===== config.mk =====
export PLATFORM = asap7
export DESIGN_NAME = crc_fsk4_framer
export DESIGN_NICKNAME = d
export VERILOG_FILES = /design/src/rtl/crc_fsk4_pkg.sv /design/src/rtl/fsk4_sym_timer.sv /design/src/rtl/crc_fsk4_framer.sv
export SDC_FILE = /design/constraint.sdc
export NUM_CORES = 1
export LEC_CHECK = 0
export BUFFER_PORTS_ARGS = -buffer_cell BUFx2_ASAP7_75t_R
export CORE_MARGIN = 1
export CORE_UTILIZATION = 40
export CORNER = BC
export DETAILED_ROUTE_END_ITERATION = 6
export PLACE_DENSITY_LB_ADDON = 0.05
export SLEW_MARGIN = 20
export SYNTH_ARGS = -nofsm -noshare
export SYNTH_HDL_FRONTEND = slang
export SYNTH_SLANG_ARGS = --single-unit

===== constraint.sdc =====
# times in ps, capacitances in fF
create_clock -name sys_clk -period 420 [get_ports sys_clk]
set_clock_uncertainty 15 [all_clocks]
set_input_delay 63 -clock sys_clk [delete_from_list [all_inputs] [get_ports sys_clk]]
set_output_delay 63 -clock sys_clk [all_outputs]
set_load 5 [all_outputs]

===== src/rtl/crc_fsk4_pkg.sv =====
// crc_fsk4_pkg
//   Shared types and helpers for the CRC / 4FSK framer.
//   - state_t     : framer FSM states
//   - crc_update  : CRC over one data word fed MSB-first, computed in one cycle
//   - tone_map    : dibit to 4FSK tone index, Gray or binary
package crc_fsk4_pkg;

    // Widest CRC or data word crc_update can handle. Callers widen their
    // operands to this width and pass the real widths as arguments, so one
    // function serves every parameterisation of the framer.
    localparam int CRC_MAX_W = 64;

    typedef enum logic [1:0] {
        IDLE,
        DATA,
        STALL,
        CRC
    } state_t;

    // Feeds the low data_w bits of 'data' MSB-first through a crc_w-bit
    // CRC register with generator 'poly' (implicit top bit omitted).
    // The loop runs over the fixed maximum width so it unrolls at
    // elaboration. Bits above data_w are skipped.
    function automatic logic [CRC_MAX_W-1:0] crc_update(
        input logic [CRC_MAX_W-1:0] crc,
        input logic [CRC_MAX_W-1:0] data,
        input logic [CRC_MAX_W-1:0] poly,
        input int                   crc_w,
        input int                   data_w
    );
        logic [CRC_MAX_W-1:0] c;
        logic [CRC_MAX_W-1:0] mask;
        logic                 fb;
        mask = ~({CRC_MAX_W{1'b1}} << crc_w);
        c    = crc & mask;
        for (int i = CRC_MAX_W - 1; i >= 0; i--) begin
            if (i < data_w) begin
                fb = c[crc_w-1] ^ data[i];
                c  = (c << 1) & mask;
                if (fb) begin
                    c = c ^ (poly & mask);
                end
            end
        end
        return c;
    endfunction

    // Gray: 00->0, 01->1, 11->2, 10->3. Binary: identity.
    function automatic logic [1:0] tone_map(
        input logic [1:0] dibit,
        input logic       gray
    );
        return gray ? {dibit[1], dibit[1] ^ dibit[0]} : dibit;
    endfunction

endpackage


===== src/rtl/fsk4_sym_timer.sv =====
// fsk4_sym_timer
//   Symbol hold timer for the 4FSK framer.
//   Ports:
//     sys_clk   : clock
//     reset     : synchronous, active-high
//     run       : a symbol is being emitted this cycle
//     seg_end   : the current dibit is the last of its word / CRC; the
//                 dibit count restarts at the next wrap
//     wrap      : final hold cycle of the current symbol
//     dibit_cnt : index of the current dibit within its word / CRC
module fsk4_sym_timer #(
    parameter int SYM_CYCLES = 4,
    parameter int CNT_W      = 2
) (
    input  logic             sys_clk,
    input  logic             reset,
    input  logic             run,
    input  logic             seg_end,
    output logic             wrap,
    output logic [CNT_W-1:0] dibit_cnt
);

    localparam int HOLD_W = (SYM_CYCLES > 1) ? $clog2(SYM_CYCLES) : 1;

    logic [HOLD_W-1:0] hold_cnt;

    assign wrap = run && (hold_cnt == HOLD_W'(SYM_CYCLES - 1));

    // NOTE: registers are updated with non-blocking assignments so every
    // always_ff samples the pre-edge values of the others.
    always_ff @(posedge sys_clk) begin
        if (reset) begin
            hold_cnt  <= '0;
            dibit_cnt <= '0;
        end else if (run) begin
            if (wrap) begin
                hold_cnt  <= '0;
                dibit_cnt <= seg_end ? '0 : dibit_cnt + 1'b1;
            end else begin
                hold_cnt <= hold_cnt + 1'b1;
            end
        end
    end

endmodule


===== src/rtl/crc_fsk4_framer.sv =====
// crc_fsk4_framer
//   Takes a frame of DATA_W-bit words over valid/ready, computes a CRC_W-bit
//   CRC across the frame (MSB-first), then serialises the data followed by
//   the CRC as dibits, each mapped to a 4FSK tone and held SYM_CYCLES clocks.
//   Ports:
//     sys_clk, reset      : clock, synchronous active-high reset
//     in_data/valid/last  : word input; in_last marks the final word
//     in_ready            : word accepted when in_valid && in_ready at an edge
//     sym_out, sym_valid  : tone index and its qualifier
//     sym_first           : first data symbol of a frame
//     sym_last            : last CRC symbol of a frame
//     crc_out             : CRC of the last completed frame
//     busy                : a frame is in progress
module crc_fsk4_framer
    import crc_fsk4_pkg::*;
#(
    parameter int               DATA_W     = 8,
    parameter int               CRC_W      = 8,
    parameter logic [CRC_W-1:0] CRC_POLY   = CRC_W'(8'h07),
    parameter logic [CRC_W-1:0] CRC_INIT   = CRC_W'(8'h00),
    parameter int               SYM_CYCLES = 4,
    parameter int               GRAY       = 1
) (
    input  logic              sys_clk,
    input  logic              reset,
    input  logic [DATA_W-1:0] in_data,
    input  logic              in_valid,
    input  logic              in_last,
    output logic              in_ready,
    output logic [1:0]        sym_out,
    output logic              sym_valid,
    output logic              sym_first,
    output logic              sym_last,
    output logic [CRC_W-1:0]  crc_out,
    output logic              busy
);

    // The shift register holds either a data word or the CRC, left-aligned
    // so the symbol always comes from its top two bits.
    localparam int SH_W        = (DATA_W > CRC_W) ? DATA_W : CRC_W;
    localparam int DATA_DIBITS = DATA_W / 2;
    localparam int CRC_DIBITS  = CRC_W / 2;
    localparam int MAX_DIBITS  = SH_W / 2;
    localparam int CNT_W       = (MAX_DIBITS > 1) ? $clog2(MAX_DIBITS) : 1;

    state_t            state;
    state_t            state_next;
    logic [SH_W-1:0]   shreg;
    logic [CRC_W-1:0]  crc;
    logic [CRC_W-1:0]  crc_base;
    logic [CRC_W-1:0]  crc_next;
    logic              cur_last;
    logic              first_flag;
    logic              run;
    logic              wrap;
    logic              seg_end;
    logic              last_dibit;
    logic [CNT_W-1:0]  dibit_cnt;
    logic              accept;
    logic              load_crc;
    logic              done;
    logic [1:0]        tone;

    fsk4_sym_timer #(
        .SYM_CYCLES (SYM_CYCLES),
        .CNT_W      (CNT_W)
    ) u_timer (
        .sys_clk   (sys_clk),
        .reset     (reset),
        .run       (run),
        .seg_end   (seg_end),
        .wrap      (wrap),
        .dibit_cnt (dibit_cnt)
    );

    assign run        = (state == DATA) || (state == CRC);
    assign last_dibit = (state == CRC) ? (dibit_cnt == CNT_W'(CRC_DIBITS - 1))
                                       : (dibit_cnt == CNT_W'(DATA_DIBITS - 1));
    assign seg_end    = wrap && last_dibit;
    assign accept     = in_valid && in_ready;
    assign tone       = tone_map(shreg[SH_W-1 -: 2], GRAY != 0);

    // A new frame starts from CRC_INIT; later words extend the running CRC.
    assign crc_base = (state == IDLE) ? CRC_INIT : crc;
    assign crc_next = CRC_W'(crc_update(CRC_MAX_W'(crc_base), CRC_MAX_W'(in_data),
                                        CRC_MAX_W'(CRC_POLY), CRC_W, DATA_W));

    always_ff @(posedge sys_clk) begin
        if (reset) begin
            state <= IDLE;
        end else begin
            state <= state_next;
        end
    end

    always_comb begin
        // NOTE: every signal driven here gets a default first, so no path
        // through the case leaves one unassigned and infers a latch.
        state_next = state;
        in_ready   = 1'b0;
        load_crc   = 1'b0;
        done       = 1'b0;
        sym_valid  = 1'b0;
        sym_out    = 2'b00;
        sym_first  = 1'b0;
        sym_last   = 1'b0;
        busy       = (state != IDLE);
        case (state)
            IDLE: begin
                in_ready = 1'b1;
                if (in_valid) begin
                    state_next = DATA;
                end
            end
            DATA: begin
                sym_valid = 1'b1;
                sym_out   = tone;
                sym_first = first_flag;
                if (seg_end) begin
                    if (cur_last) begin
                        load_crc   = 1'b1;
                        state_next = CRC;
                    end else begin
                        // Opening the handshake on the final hold cycle lets
                        // the next word follow with no idle symbol.
                        in_ready   = 1'b1;
                        state_next = in_valid ? DATA : STALL;
                    end
                end
            end
            STALL: begin
                in_ready = 1'b1;
                if (in_valid) begin
                    state_next = DATA;
                end
            end
            CRC: begin
                sym_valid = 1'b1;
                sym_out   = tone;
                sym_last  = last_dibit;
                if (seg_end) begin
                    done       = 1'b1;
                    state_next = IDLE;
                end
            end
            default: begin
                state_next = IDLE;
            end
        endcase
    end

    always_ff @(posedge sys_clk) begin
        if (reset) begin
            shreg      <= '0;
            crc        <= CRC_INIT;
            crc_out    <= '0;
            cur_last   <= 1'b0;
            first_flag <= 1'b0;
        end else begin
            if (accept) begin
                shreg    <= SH_W'(in_data) << (SH_W - DATA_W);
                crc      <= crc_next;
                cur_last <= in_last;
            end else if (load_crc) begin
                shreg <= SH_W'(crc) << (SH_W - CRC_W);
            end else if (wrap) begin
                shreg <= shreg << 2;
            end

            if (wrap) begin
                first_flag <= 1'b0;
            end
            if (accept && (state == IDLE)) begin
                first_flag <= 1'b1;
            end

            if (done) begin
                crc_out <= crc;
            end
        end
    end

endmodule

# Word-level counts from Yosys, hierarchy flattened
# Index checks and enable logic that the tools add are counted.
[totals] in_bits=12 output_inout_bits=15 ff_bits=32
[classes] eq_ne=8 n_addsub=2 n_bitwise=17 mux=34 n_reduce_logical=13
[ops] operator="$mux W8" count=4
[ops] operator="$mux W3" count=8
[ops] operator="$not A3 Y3" count=8
[ops] operator="$mux W2" count=8
[ops] operator="$mux W1" count=12
[ops] operator="$xor A1 B1 Y1" count=9
[ops] operator="$eq A2 B2 Y1 const B" count=4
[ops] operator="$ne A2 B1 Y1 const B" count=3
[ops] operator="$pmux W2 S3" count=1
[ops] operator="$add A2 B1 Y2 const B" count=2
[ops] operator="$logic_and A1 B1 Y1" count=4
[ops] operator="$reduce_bool A2 Y1" count=2
[ops] operator="$reduce_or A2 Y1" count=2
[ops] operator="$reduce_and A3 Y1" count=1
[ops] operator="$reduce_bool A3 Y1" count=1
[ops] operator="$eq A2 B1 Y1 const B" count=1
[ops] operator="$logic_not A2 Y1" count=1
[ops] operator="$pmux W1 S2" count=1
[ops] operator="$reduce_and A2 Y1" count=1
[ops] operator="$logic_or A1 B1 Y1" count=1

# Logic depth before layout (Yosys ltp)
# Gate-level depths: netlist of the first run.
[logic_depth] word_depth=18 ltp_mapped=8 mapped_depth_nobuf=7

# Modules after synthesis
# From an unflattened synthesis of the first run, not the netlist that was laid out.
[hier_totals] hier_cells=232 area_unflattened_um2=29.816
[by_module_without_submodules] module="crc_fsk4_framer" instances=1 cells_per_inst=208 area_per_inst_um2=26.244 seq_area_each_um2=8.165
[by_module_without_submodules] module="fsk4_sym_timer" instances=1 cells_per_inst=24 area_per_inst_um2=3.572 seq_area_each_um2=1.166

# Worst setup path before layout of the first run
# OpenSTA, ideal clock, no wires.
[synth_path] kind="input to register" start="in in_valid" end="reg crc[2]" t_arrival_ps=198.4 path_stages=7 required_ps=390.1 slack_ps=191.7 path_cell_list="BUFx2 -> AND3x1 -> AO32x1 -> BUFx2 -> AND3x1 -> OAI21x1 -> AND5x1"
[synth_via] elab_chain_len=1
[synth_rtl] item="start: declaration" line="crc_fsk4_framer.sv:27" source="input logic in_valid,"
[synth_rtl] item="$logic_and A1 B1 Y1" line="crc_fsk4_framer.sv:80" source="assign accept = in_valid && in_ready;"
[synth_rtl] item="end signal: assignment" line="crc_fsk4_framer.sv:162" source="crc <= crc_next;"
[synth_rtl] item="end: declaration" line="crc_fsk4_framer.sv:49" source="logic [CRC_W-1:0] crc;"
# Every way passes these cells.
# A chain may end at the register's enable or synchronous reset.

# Final worst setup path of the first run
[layout_path] start="reg state[0]" end="out in_ready"
[layout_via] elab_chain_len=6
[layout_rtl] item="start: declaration" line="crc_fsk4_framer.sv:46" source="state_t state;"
[layout_rtl] item="start signal: assignment" line="crc_fsk4_framer.sv:92" source="state <= state_next;"
[layout_rtl] item="$eq A2 B1 Y1 or $eq A2 B2 Y1 (tied branches)" line="crc_fsk4_framer.sv:76, crc_fsk4_framer.sv:108, crc_fsk4_framer.sv:77"
[layout_rtl] item="$logic_or A1 B1 Y1" line="crc_fsk4_framer.sv:76" source="assign run = (state == DATA) || (state == CRC);"
[layout_rtl] item="$logic_and A1 B1 Y1" line="fsk4_sym_timer.sv:27" source="assign wrap = run && (hold_cnt == HOLD_W'(SYM_CYCLES - 1));"
[layout_rtl] item="$logic_and A1 B1 Y1" line="crc_fsk4_framer.sv:79" source="assign seg_end = wrap && last_dibit;"
[layout_rtl] item="$mux W1" line="crc_fsk4_framer.sv:119" source="if (seg_end) begin"
[layout_rtl] item="$pmux W1 S2 (*)" line="crc_fsk4_framer.sv:108" source="case (state)"
[layout_rtl] item="end: declaration" line="crc_fsk4_framer.sv:29" source="output logic in_ready,"
# Every way passes the cells marked *; elsewhere a longest branch is shown, timed or not.

==> out/qor.txt, run 1 <==
Logic pwr share: 0.297
Via count: 1896
Clock Tree Buf Depth: 2
Setup crit end kind: output port
Post-synthesis instance total: 218
Hold WC Path Type: reg -> reg
# rows: 30
Levels on crit path: 3
Core Footprint: 67.80 sq um
Peak supply drop: 0.001851 V
CP max-delay cell: DFFHQNx1
CTS Sinks: 32
Netlist cell types: 29
# resized after CTS: 0
Simple-Gate Fraction of Synth Area: 0.2322
Maxcap violations: 0
Non-filler cells in the finished layout: 301
Drt via density: 6.299
Drt drc: 0
R2r startpoint: state[0]
Nets: 253
Crit-path leading delay family: flip-flops
Die area: 108.2 sq um
Worst Setup SP: state[0]
Reg2Reg Capture Point: crc[2]
Die height: 10.40 um
H-tree levels: 2
Total gr overflow: 0
Area of the mapped netlist: 28.26 sq um
Worst path max stage delay: 79 ps
Sequential-to-total area share from yosys stat: 0.3302
Syn_nets: 230
CTS buffer count: 5
PortBufs: 26
Share of layout cells above drive strength 1: 0.4481
R2R setup slack: 135 ps
Largest net degree at the start of global routing: 26
Fin crit share: 0.6903
# diodes: 0
Area delta synth->final: 12.44%
Synthesized-area fraction occupied by adder cells: 0
Ys Warns: 1
Post-CTS Setup Inserts: 0
Avg Cell Area, Syn: 0.1296 sq um
Pins Over Slew Limit: 0
Psw: 0.08754 mW
Worst Reg-to-Reg Cells: 5
Final WL: 538 um
Pwr/cell area: 9412 mW/mm^2
CP cell instances: OR5x1 > OAI21x1 > BUFx2
Synthesis-stage register bit count: 32
Iter 0 DRT Violations: 45
Die Wd: 10.40 um
Critical path fanouts, max: 18
Leak: 20.35 nW
Compound-Gate Fraction of Synth Area: 0.2312
Reg power frac: 0.454
P_int: 0.2115 mW
Largest family of logic cells by synthesized area: simple AND/OR/NAND/NOR gates
First-pass GRT wire length: 872 um
CP Launch Type: flip-flop
Net Sw Frac: 0.2927
Hold buffer count at CTS: 0
CTS root buf: BUFx2
Post-DRT Antenna Nets: 0
Buf/Inv on CP: 1
Most used DFF post-synth: DFFHQNx1
CP Data Arrival Time: 212 ps
Final setup TNS: 0 ps
Tmin final: 289.9 ps
Post-DR wirelength/cell: 1.787 um
Pre-antenna DRT Iters: 3
Relative slew slack: 0.6116
Critical Path End: in_ready
Clk network pwr share: 0.249
RSZ-0062 raised after global routing: no
Ports: 27
Critical Path RT: 342 ps
Worst-path clk slew: 24 ps
Inst Count DP: 294
Vias in the first global route: 1755
Final hold viol count: 0
Hpwl dp: 392.5 um
Xor/xnor cell area share of the yosys netlist: 0.1419
Critical path class: reg -> out
Clock Latency Late Sink: 38 ps
RD Place Congestion: 0.5240
CTS tree: done
Final setup violating endpoints: 0
Initial Util: 0.4168
Most frequent cells in the layout: BUFx2, DFFHQNx1, OA211x2
Gr usage total: 0.06280
Asr flop ratio synth: 0
Run status: finished clean
F_max: 3.449 GHz
Slew @ Worst Pin: 124.3 ps
==> layout make-up <==
class	count	area (sq um)
fill	363	36.03
multi-input combinational	153	17.10
sequential	32	9.331
timing repair buffer	26	1.895
tap	60	1.750
inverter	23	1.021
clock buffer	7	0.6707
==> how the worst min path moves through the flow <==
stage	to	depth (start not counted)	slack [ps]	startpoint
5_1_grt	shreg[3]	3	26	in_data[3]
4_1_cts	shreg[5]	1	26	shreg[5]
6_report	shreg[2]	1	26	shreg[2]
3_3_place_gp	shreg[5]	1	25	shreg[5]
3_5_place_dp	shreg[2]	1	25	shreg[2]
2_1_floorplan	shreg[2]	1	24	shreg[2]
==> power by group through the flow <==
stage	logic (mW)	clock network [mW]	registers [mW]
floorplan	0.0815	0	0.138
global placement	0.0893	0	0.140
detailed placement	0.0888	0	0.140
CTS	0.0892	0.0755	0.136
global route	0.0927	0.0785	0.137
finish	0.0888	0.0745	0.136
==> synthesized netlist by cell type (3+ instances only) <==
cell type | n | area (sq um)
NAND2x1 | 22 | 1.925
AOI211x1 | 4 | 0.6998
NOR2x1 | 5 | 0.4374
AND3x1 | 5 | 0.4374
OAI21x1 | 5 | 0.5832
OA21x2 | 3 | 0.3062
AOI21x1 | 4 | 0.4666
XNOR2x2 | 15 | 2.406
AO21x1 | 13 | 1.137
OR2x2 | 4 | 0.3499
OA211x2 | 23 | 2.683
BUFx2 | 9 | 0.6561
AND2x2 | 17 | 1.487
OR3x1 | 8 | 0.6998
INVx1 | 22 | 0.9623
DFFHQNx1 | 32 | 9.331
XOR2x2 | 10 | 1.604
==> logic make-up after synthesis <==
logic type / after synthesis
DFF: 32
buffers and inverters: 33
AOI/OAI and AO/OA: 57
and+or+nand+nor: 71
xor gates and xnor gates: 25
==> per-stage QoR <==
stage | hold WS [ps] | total power, mW | setup WS (ps) | util | cell area, sq um
2_1_floorplan | 23.57 | 0.2191 | 191.7 | - | 28.26
3_3_place_gp | 25.28 | 0.2297 | 144.1 | 0.4587 | 31.10
3_5_place_dp | 24.57 | 0.2293 | 141.3 | 0.4587 | 31.10
4_1_cts | 26.05 | 0.3006 | 130.1 | 0.4686 | 31.77
5_1_grt | 26.32 | 0.3078 | 123.7 | 0.4686 | 31.77
6_report | 25.93 | 0.2990 | 130.1 | 0.4686 | 31.77
==> routing by layer <==
| layer | global-route usage | wire length, um | vias up |
|---|---|---|---|
| M7 | 0 | 0 | - |
| M6 | 0 | 0 | 0 |
| M5 | 0.01653 | 14 | 0 |
| M4 | 0.02033 | 26 | 17 |
| M3 | 0.1136 | 244 | 56 |
| M2 | 0.1563 | 253 | 1034 |
| M1 | - | - | 789 |
==> flip-flops by register name, indices dropped and copies added (netlist names) <==
register           cells
crc                    8
crc_out                8
shreg                  8
state                  2
u_timer.dibit_cnt      2
u_timer.hold_cnt       2
cur_last               1
first_flag             1
Note: power is estimated with default switching activity, not from simulation.
==> run 2, diff against run 1 <==
==> constraint.sdc (replaced) <==
# times in ps, capacitances in fF
create_clock -name sys_clk -period 250 [get_ports sys_clk]
set_clock_uncertainty 15 [all_clocks]
set_input_delay 37.5 -clock sys_clk [delete_from_list [all_inputs] [get_ports sys_clk]]
set_output_delay 37.5 -clock sys_clk [all_outputs]
set_load 5 [all_outputs]
==> run 2 against run 1 <==
  * Combinational power rose by 80%
  * Largest cell class unchanged
  * Design area rose by 2.6%
  * Routed wire length rose by 3.0%
  * Sequential power rose by 65%
  * Critical path type unchanged
  * Die area did not move
  * Utilization rose by 1.2 points
==> out/qor.txt, run 2 (synthesized netlist as in run 1, its figures left out) <==
Leak: 21.32 nW (was 20.35 nW)
Storage element area: 9.331 sq um (unchanged)
Placed Instance Area: 32.00 sq um (was 31.10 sq um)
Gr usage total: 0.06486 (was 0.06280)
Pins Over Slew Limit: 0 (unchanged)
CTS Sinks: 32 (unchanged)
Critical path fanouts, max: 13 (was 18)
CTS buffer count: 5 (unchanged)
Total Power: 0.4970 mW (was 0.2990 mW)
Biggest regs: crc: 8 flops, crc_out: 8 flops, shreg: 8 flops (unchanged)
Initial Util: 0.4168 (unchanged)
CP Data Arrival Time: 186 ps (was 212 ps)
Final setup violating endpoints: 0 (unchanged)
Maxcap violations: 0 (unchanged)
Hpwl dp: 429.4 um (was 392.5 um)
Peak supply drop: 0.002746 V (was 0.001851 V)
Post-CTS Setup Inserts: 0 (unchanged)
CTS tree: done (unchanged)
Total gr overflow: 0 (unchanged)
Pre-antenna DRT Iters: 3 (unchanged)
# resized after CTS: 0 (unchanged)
Post-DR wirelength/cell: 1.787 um (about the same)
Fillers: 377 (was 363)
Critical path class: reg -> out (unchanged)
Critical Path RT: 198 ps (was 342 ps)
Reg power frac: 0.451 (was 0.454)
F_max: 4.195 GHz
Via count: 1942 (was 1896)
Clk network pwr share: 0.227 (was 0.249)
Drt via density: 6.265 (was 6.299)
Final std cell area, no fill: 32.60 sq um (was 31.77 sq um)
Die area: 108.2 sq um (unchanged)
First-pass GRT wire length: 889 um (was 872 um)
RSZ-0062 raised after global routing: no (unchanged)
Area delta synth->final: 15.38% (was 12.44%)
Logic pwr share: 0.322 (was 0.297)
Vias in the first global route: 1802 (was 1755)
Setup crit end kind: output port (unchanged)
Iter 0 DRT Violations: 50 (was 45)
Fin crit share: 0.9536
Slew @ Worst Pin: 64.45 ps (was 124.3 ps)
Most frequent cells in the layout: DFFHQNx1, BUFx2, OA211x2 (was BUFx2, DFFHQNx1, OA211x2)
Nets: 262 (was 253)
RD Place Congestion: 0.5419 (was 0.5240)
Pwr/cell area: 15240 mW/mm^2 (was 9412 mW/mm^2)
Clock Latency Late Sink: 37 ps (was 38 ps)
Most common cell after layout, fill and taps aside: DFFHQNx1
Post-DRT Antenna Nets: 0 (unchanged)
Tmin final: 238.4 ps
Final setup TNS: 0 ps (unchanged)
Net Sw Frac: 0.3020 (was 0.2927)
Run status: finished clean (unchanged)
# rows: 30 (unchanged)
Area of the multi-input gates: 17.10 sq um (unchanged)
Share of layout cells above drive strength 1: 0.4680 (was 0.4481)
Final WL: 554 um (was 538 um)
# diodes: 0 (unchanged)
Largest net degree at the start of global routing: 23 (was 26)
Hold WC Path Type: in -> reg (was reg -> reg)
Relative slew slack: 0.7986 (was 0.6116)
Die height: 10.40 um (unchanged)
Worst-path clk slew: 23 ps (was 24 ps)
Hold WS: 2.983 ps (was 25.93 ps)
H-tree levels: 2 (unchanged)
Final hold viol count: 0 (unchanged)
Hold buffer count at CTS: 0 (unchanged)
Core Footprint: 67.80 sq um (unchanged)
P_int: 0.3469 mW (was 0.2115 mW)
CP Launch Type: flip-flop (unchanged)
Drt drc: 0 (unchanged)
Clock Tree Buf Depth: 2 (unchanged)
Die Wd: 10.40 um (unchanged)
PortBufs: 26 (unchanged)
Core Util, Final: 0.4809 (was 0.4686)
Ports: 27 (unchanged)
CTS root buf: BUFx2 (unchanged)
Psw: 0.1501 mW (was 0.08754 mW)
run 2: area by class of cell:
class / instances / share of cell area
tap: 60 / 0.05367
timing repair buffer: 35 / 0.08587
multi-input combinational: 153 / 0.5246
sequential: 32 / 0.2862
clock buffer: 7 / 0.01834
inverter: 23 / 0.03131
run 2: through the flow:
step / setup slack (ps) / cells
after CTS: 10.61 / 310
final: 11.61 / 310
after detailed placement: 22.78 / 303
after floorplan: 22.51 / 218
after global placement: 22.87 / 303
after global routing: 3.833 / 310
run 2: worst paths after layout:
kind                                from        to  slack (ps)  cells past startpoint
worst max-delay path            state[0]  sym_last          12                      4
worst min-delay path               reset  shreg[7]           3                      2
worst max register to register  state[0]    crc[2]          17                      7
worst min register to register  shreg[5]  shreg[5]          25                      1
run 2: worst max-delay path, stage by stage, from the launching register on:
cell      delay [ps]
DFFHQNx1          50
BUFx3             29
OR4x1             39
INVx1              9
BUFx2             20
run 2: power by group through the flow:
stage / logic, mW / registers (mW) / clock network, mW
detailed placement: 0.160 / 0.232 / 0
CTS: 0.160 / 0.224 / 0.115
global placement: 0.160 / 0.232 / 0
floorplan: 0.137 / 0.231 / 0
global route: 0.166 / 0.225 / 0.120
finish: 0.160 / 0.224 / 0.113
run 2: metal layers:
layer,share of wire,GRT usage,wire length [um]
M6,0,0,0
M3,0.45,0.1188,247
M7,0,0,0
M4,0.061,0.02143,34
M5,0.022,0.01537,12
M2,0.47,0.1612,260
==> run 3, diff against run 2 <==
--- a/config.mk
+++ b/config.mk
@@ -11,6 +11,7 @@
 export CORNER = BC
 export DETAILED_ROUTE_END_ITERATION = 6
 export PLACE_DENSITY_LB_ADDON = 0.05
+export RECOVER_POWER = 100
 export SLEW_MARGIN = 20
 export SYNTH_ARGS = -nofsm -noshare
 export SYNTH_HDL_FRONTEND = slang
==> run 3 against run 2 <==
  * Setup slack improved by 0.27 ps
  * Utilization fell by 0.065 points
  * Sequential share of layout area barely moved
  * Die area did not move
  * Design area fell by 0.13%
  * First-iteration DRC count rose by 8.0%
  * Critical path type unchanged
  * Largest power group unchanged
==> out/qor.txt, run 3 (synthesized netlist as in run 1, its figures left out) <==
Final WL: 555 um (was 554 um)
# resized after CTS: 0 (unchanged)
Pre-antenna DRT Iters: 3 (unchanged)
F_max: 4.200 GHz (was 4.195 GHz)
Post-CTS Setup Inserts: 0 (unchanged)
Total gr overflow: 0 (unchanged)
CTS buffer count: 5 (unchanged)
Clock Latency Late Sink: 37 ps (about the same)
Critical path fanouts, max: 5 (was 13)
Post-DR wirelength/cell: 1.790 um (was 1.787 um)
Area delta synth->final: 15.22% (was 15.38%)
H-tree levels: 2 (unchanged)
Reg2Reg Capture Point: shreg[5] (was crc[2])
# rows: 30 (unchanged)
CTS Sinks: 32 (unchanged)
CP Launch Type: flip-flop (unchanged)
Setup crit end kind: output port (unchanged)
Hold buffer count at CTS: 0 (unchanged)
Final std cell area, no fill: 32.56 sq um (was 32.60 sq um)
PortBufs: 26 (unchanged)
Post-DRT Antenna Nets: 0 (unchanged)
CTS tree: done (unchanged)
Run status: finished clean (unchanged)
Final setup TNS: 0 ps (unchanged)
RD Place Congestion: 0.5419 (unchanged)
Fillers: 380 (was 377)
Die height: 10.40 um (unchanged)
Gr usage total: 0.06486 (unchanged)
Pins Over Slew Limit: 0 (unchanged)
WL M4: 35 um (was 34 um)
Via count: 1936 (was 1942)
First-pass GRT wire length: 889 um (unchanged)
Storage element area: 9.331 sq um (unchanged)
Ports: 27 (unchanged)
Worst Setup SP: u_timer.dibit_cnt[1] (was state[0])
Final setup violating endpoints: 0 (unchanged)
Die Wd: 10.40 um (unchanged)
Worst Reg-to-Reg Cells: 6 (was 7)
Clock Tree Buf Depth: 2 (unchanged)
Final hold viol count: 0 (unchanged)
Final WS setup: 11.88 ps (was 11.61 ps)
Tmin final: 238.1 ps (was 238.4 ps)
Die area: 108.2 sq um (unchanged)
Pwr/cell area: 15260 mW/mm^2 (was 15240 mW/mm^2)
Fin crit share: 0.9525 (was 0.9536)
Drt drc: 0 (unchanged)
# diodes: 0 (unchanged)
Worst-path clk slew: 23 ps (about the same)
Vias in the first global route: 1802 (unchanged)
Iter 0 DRT Violations: 54 (was 50)
Core Footprint: 67.80 sq um (unchanged)
CP Data Arrival Time: 186 ps (about the same)
Relative slew slack: 0.8020 (was 0.7986)
Inst Count DP: 303 (unchanged)
Drt via density: 6.245 (was 6.265)
RSZ-0062 raised after global routing: no (unchanged)
Critical Path RT: 198 ps (about the same)
Initial Util: 0.4168 (unchanged)
Placed Instance Area: 32.00 sq um (unchanged)
Largest net degree at the start of global routing: 23 (unchanged)
Pre-CTS WS: 22.78 ps (unchanged)
Most frequent cells in the layout: BUFx2, DFFHQNx1, INVx1, OA211x2, NAND2x1 (was DFFHQNx1, BUFx2, OA211x2)
Biggest regs: crc: 8 flops, crc_out: 8 flops, shreg: 8 flops (unchanged)
Core Util, Final: 0.4802 (was 0.4809)
Maxcap violations: 0 (unchanged)
Peak supply drop: 0.002745 V (was 0.002746 V)
Non-filler cells in the finished layout: 310 (unchanged)
R2R setup slack: 14 ps (was 17 ps)
R2r startpoint: u_timer.dibit_cnt[1] (was state[0])
Slew @ Worst Pin: 63.36 ps (was 64.45 ps)
M3 WL post-DR: 247 um (unchanged)
Critical Path End: in_ready (was sym_last)
Nets: 262 (unchanged)
CTS root buf: BUFx2 (unchanged)
Share of layout cells above drive strength 1: 0.4600 (was 0.4680)
Hpwl dp: 429.4 um (unchanged)
DRT M2 WL: 260 um (unchanged)
Critical path class: reg -> out (unchanged)
Leak: 21.20 nW (was 21.32 nW)
Hold WC Path Type: in -> reg (unchanged)
Area of the multi-input gates: 17.09 sq um (was 17.10 sq um)
## run 3: worst max-delay path, cell delays in order (launching register included)
cell	delay [ps]
DFFHQNx1	51
OR5x1	39
BUFx2	19
OAI21x1	15
BUFx2	23
## run 3: per-stage QoR
| stage | hold WS (ps) | total power [mW] |
|---|---|---|
| floorplan | 23.57 | 0.3681 |
| global placement | 24.84 | 0.3925 |
| detailed placement | 25.34 | 0.3918 |
| CTS | 2.763 | 0.4999 |
| global route | 2.303 | 0.5115 |
| finish | 2.960 | 0.4967 |
## run 3: per-layer routing
layer | vias to the layer above | share of wire | track usage
M4 | 17 | 0.063 | 0.02143
M7 | - | 0 | 0
M5 | 0 | 0.022 | 0.01537
M2 | 1051 | 0.47 | 0.1612
M3 | 61 | 0.45 | 0.1188
M6 | 0 | 0 | 0
M1 | 807 | - | -
## run 3: final cells by class
type | count | share of cell area
multi-input combinational | 153 | 0.5249
sequential | 32 | 0.2866
timing repair buffer | 35 | 0.08554
tap | 60 | 0.05374
inverter | 23 | 0.03090
clock buffer | 7 | 0.01836
## run 3: how the worst min path moves through the flow
stage	cells past startpoint	endpoint	start
floorplan	1	shreg[2]	shreg[2]
global placement	1	shreg[5]	shreg[5]
detailed placement	1	shreg[5]	shreg[5]
CTS	2	shreg[7]	reset
global route	2	shreg[7]	reset
finish	2	shreg[7]	reset
## run 3: power breakdown
| part | switching, mW | internal, mW |
|---|---|---|
| logic | 0.0689 | 0.0905 |
| clock network | 0.0668 | 0.0462 |
| registers | 0.0141 | 0.210 |
| total | 0.150 | 0.347 |
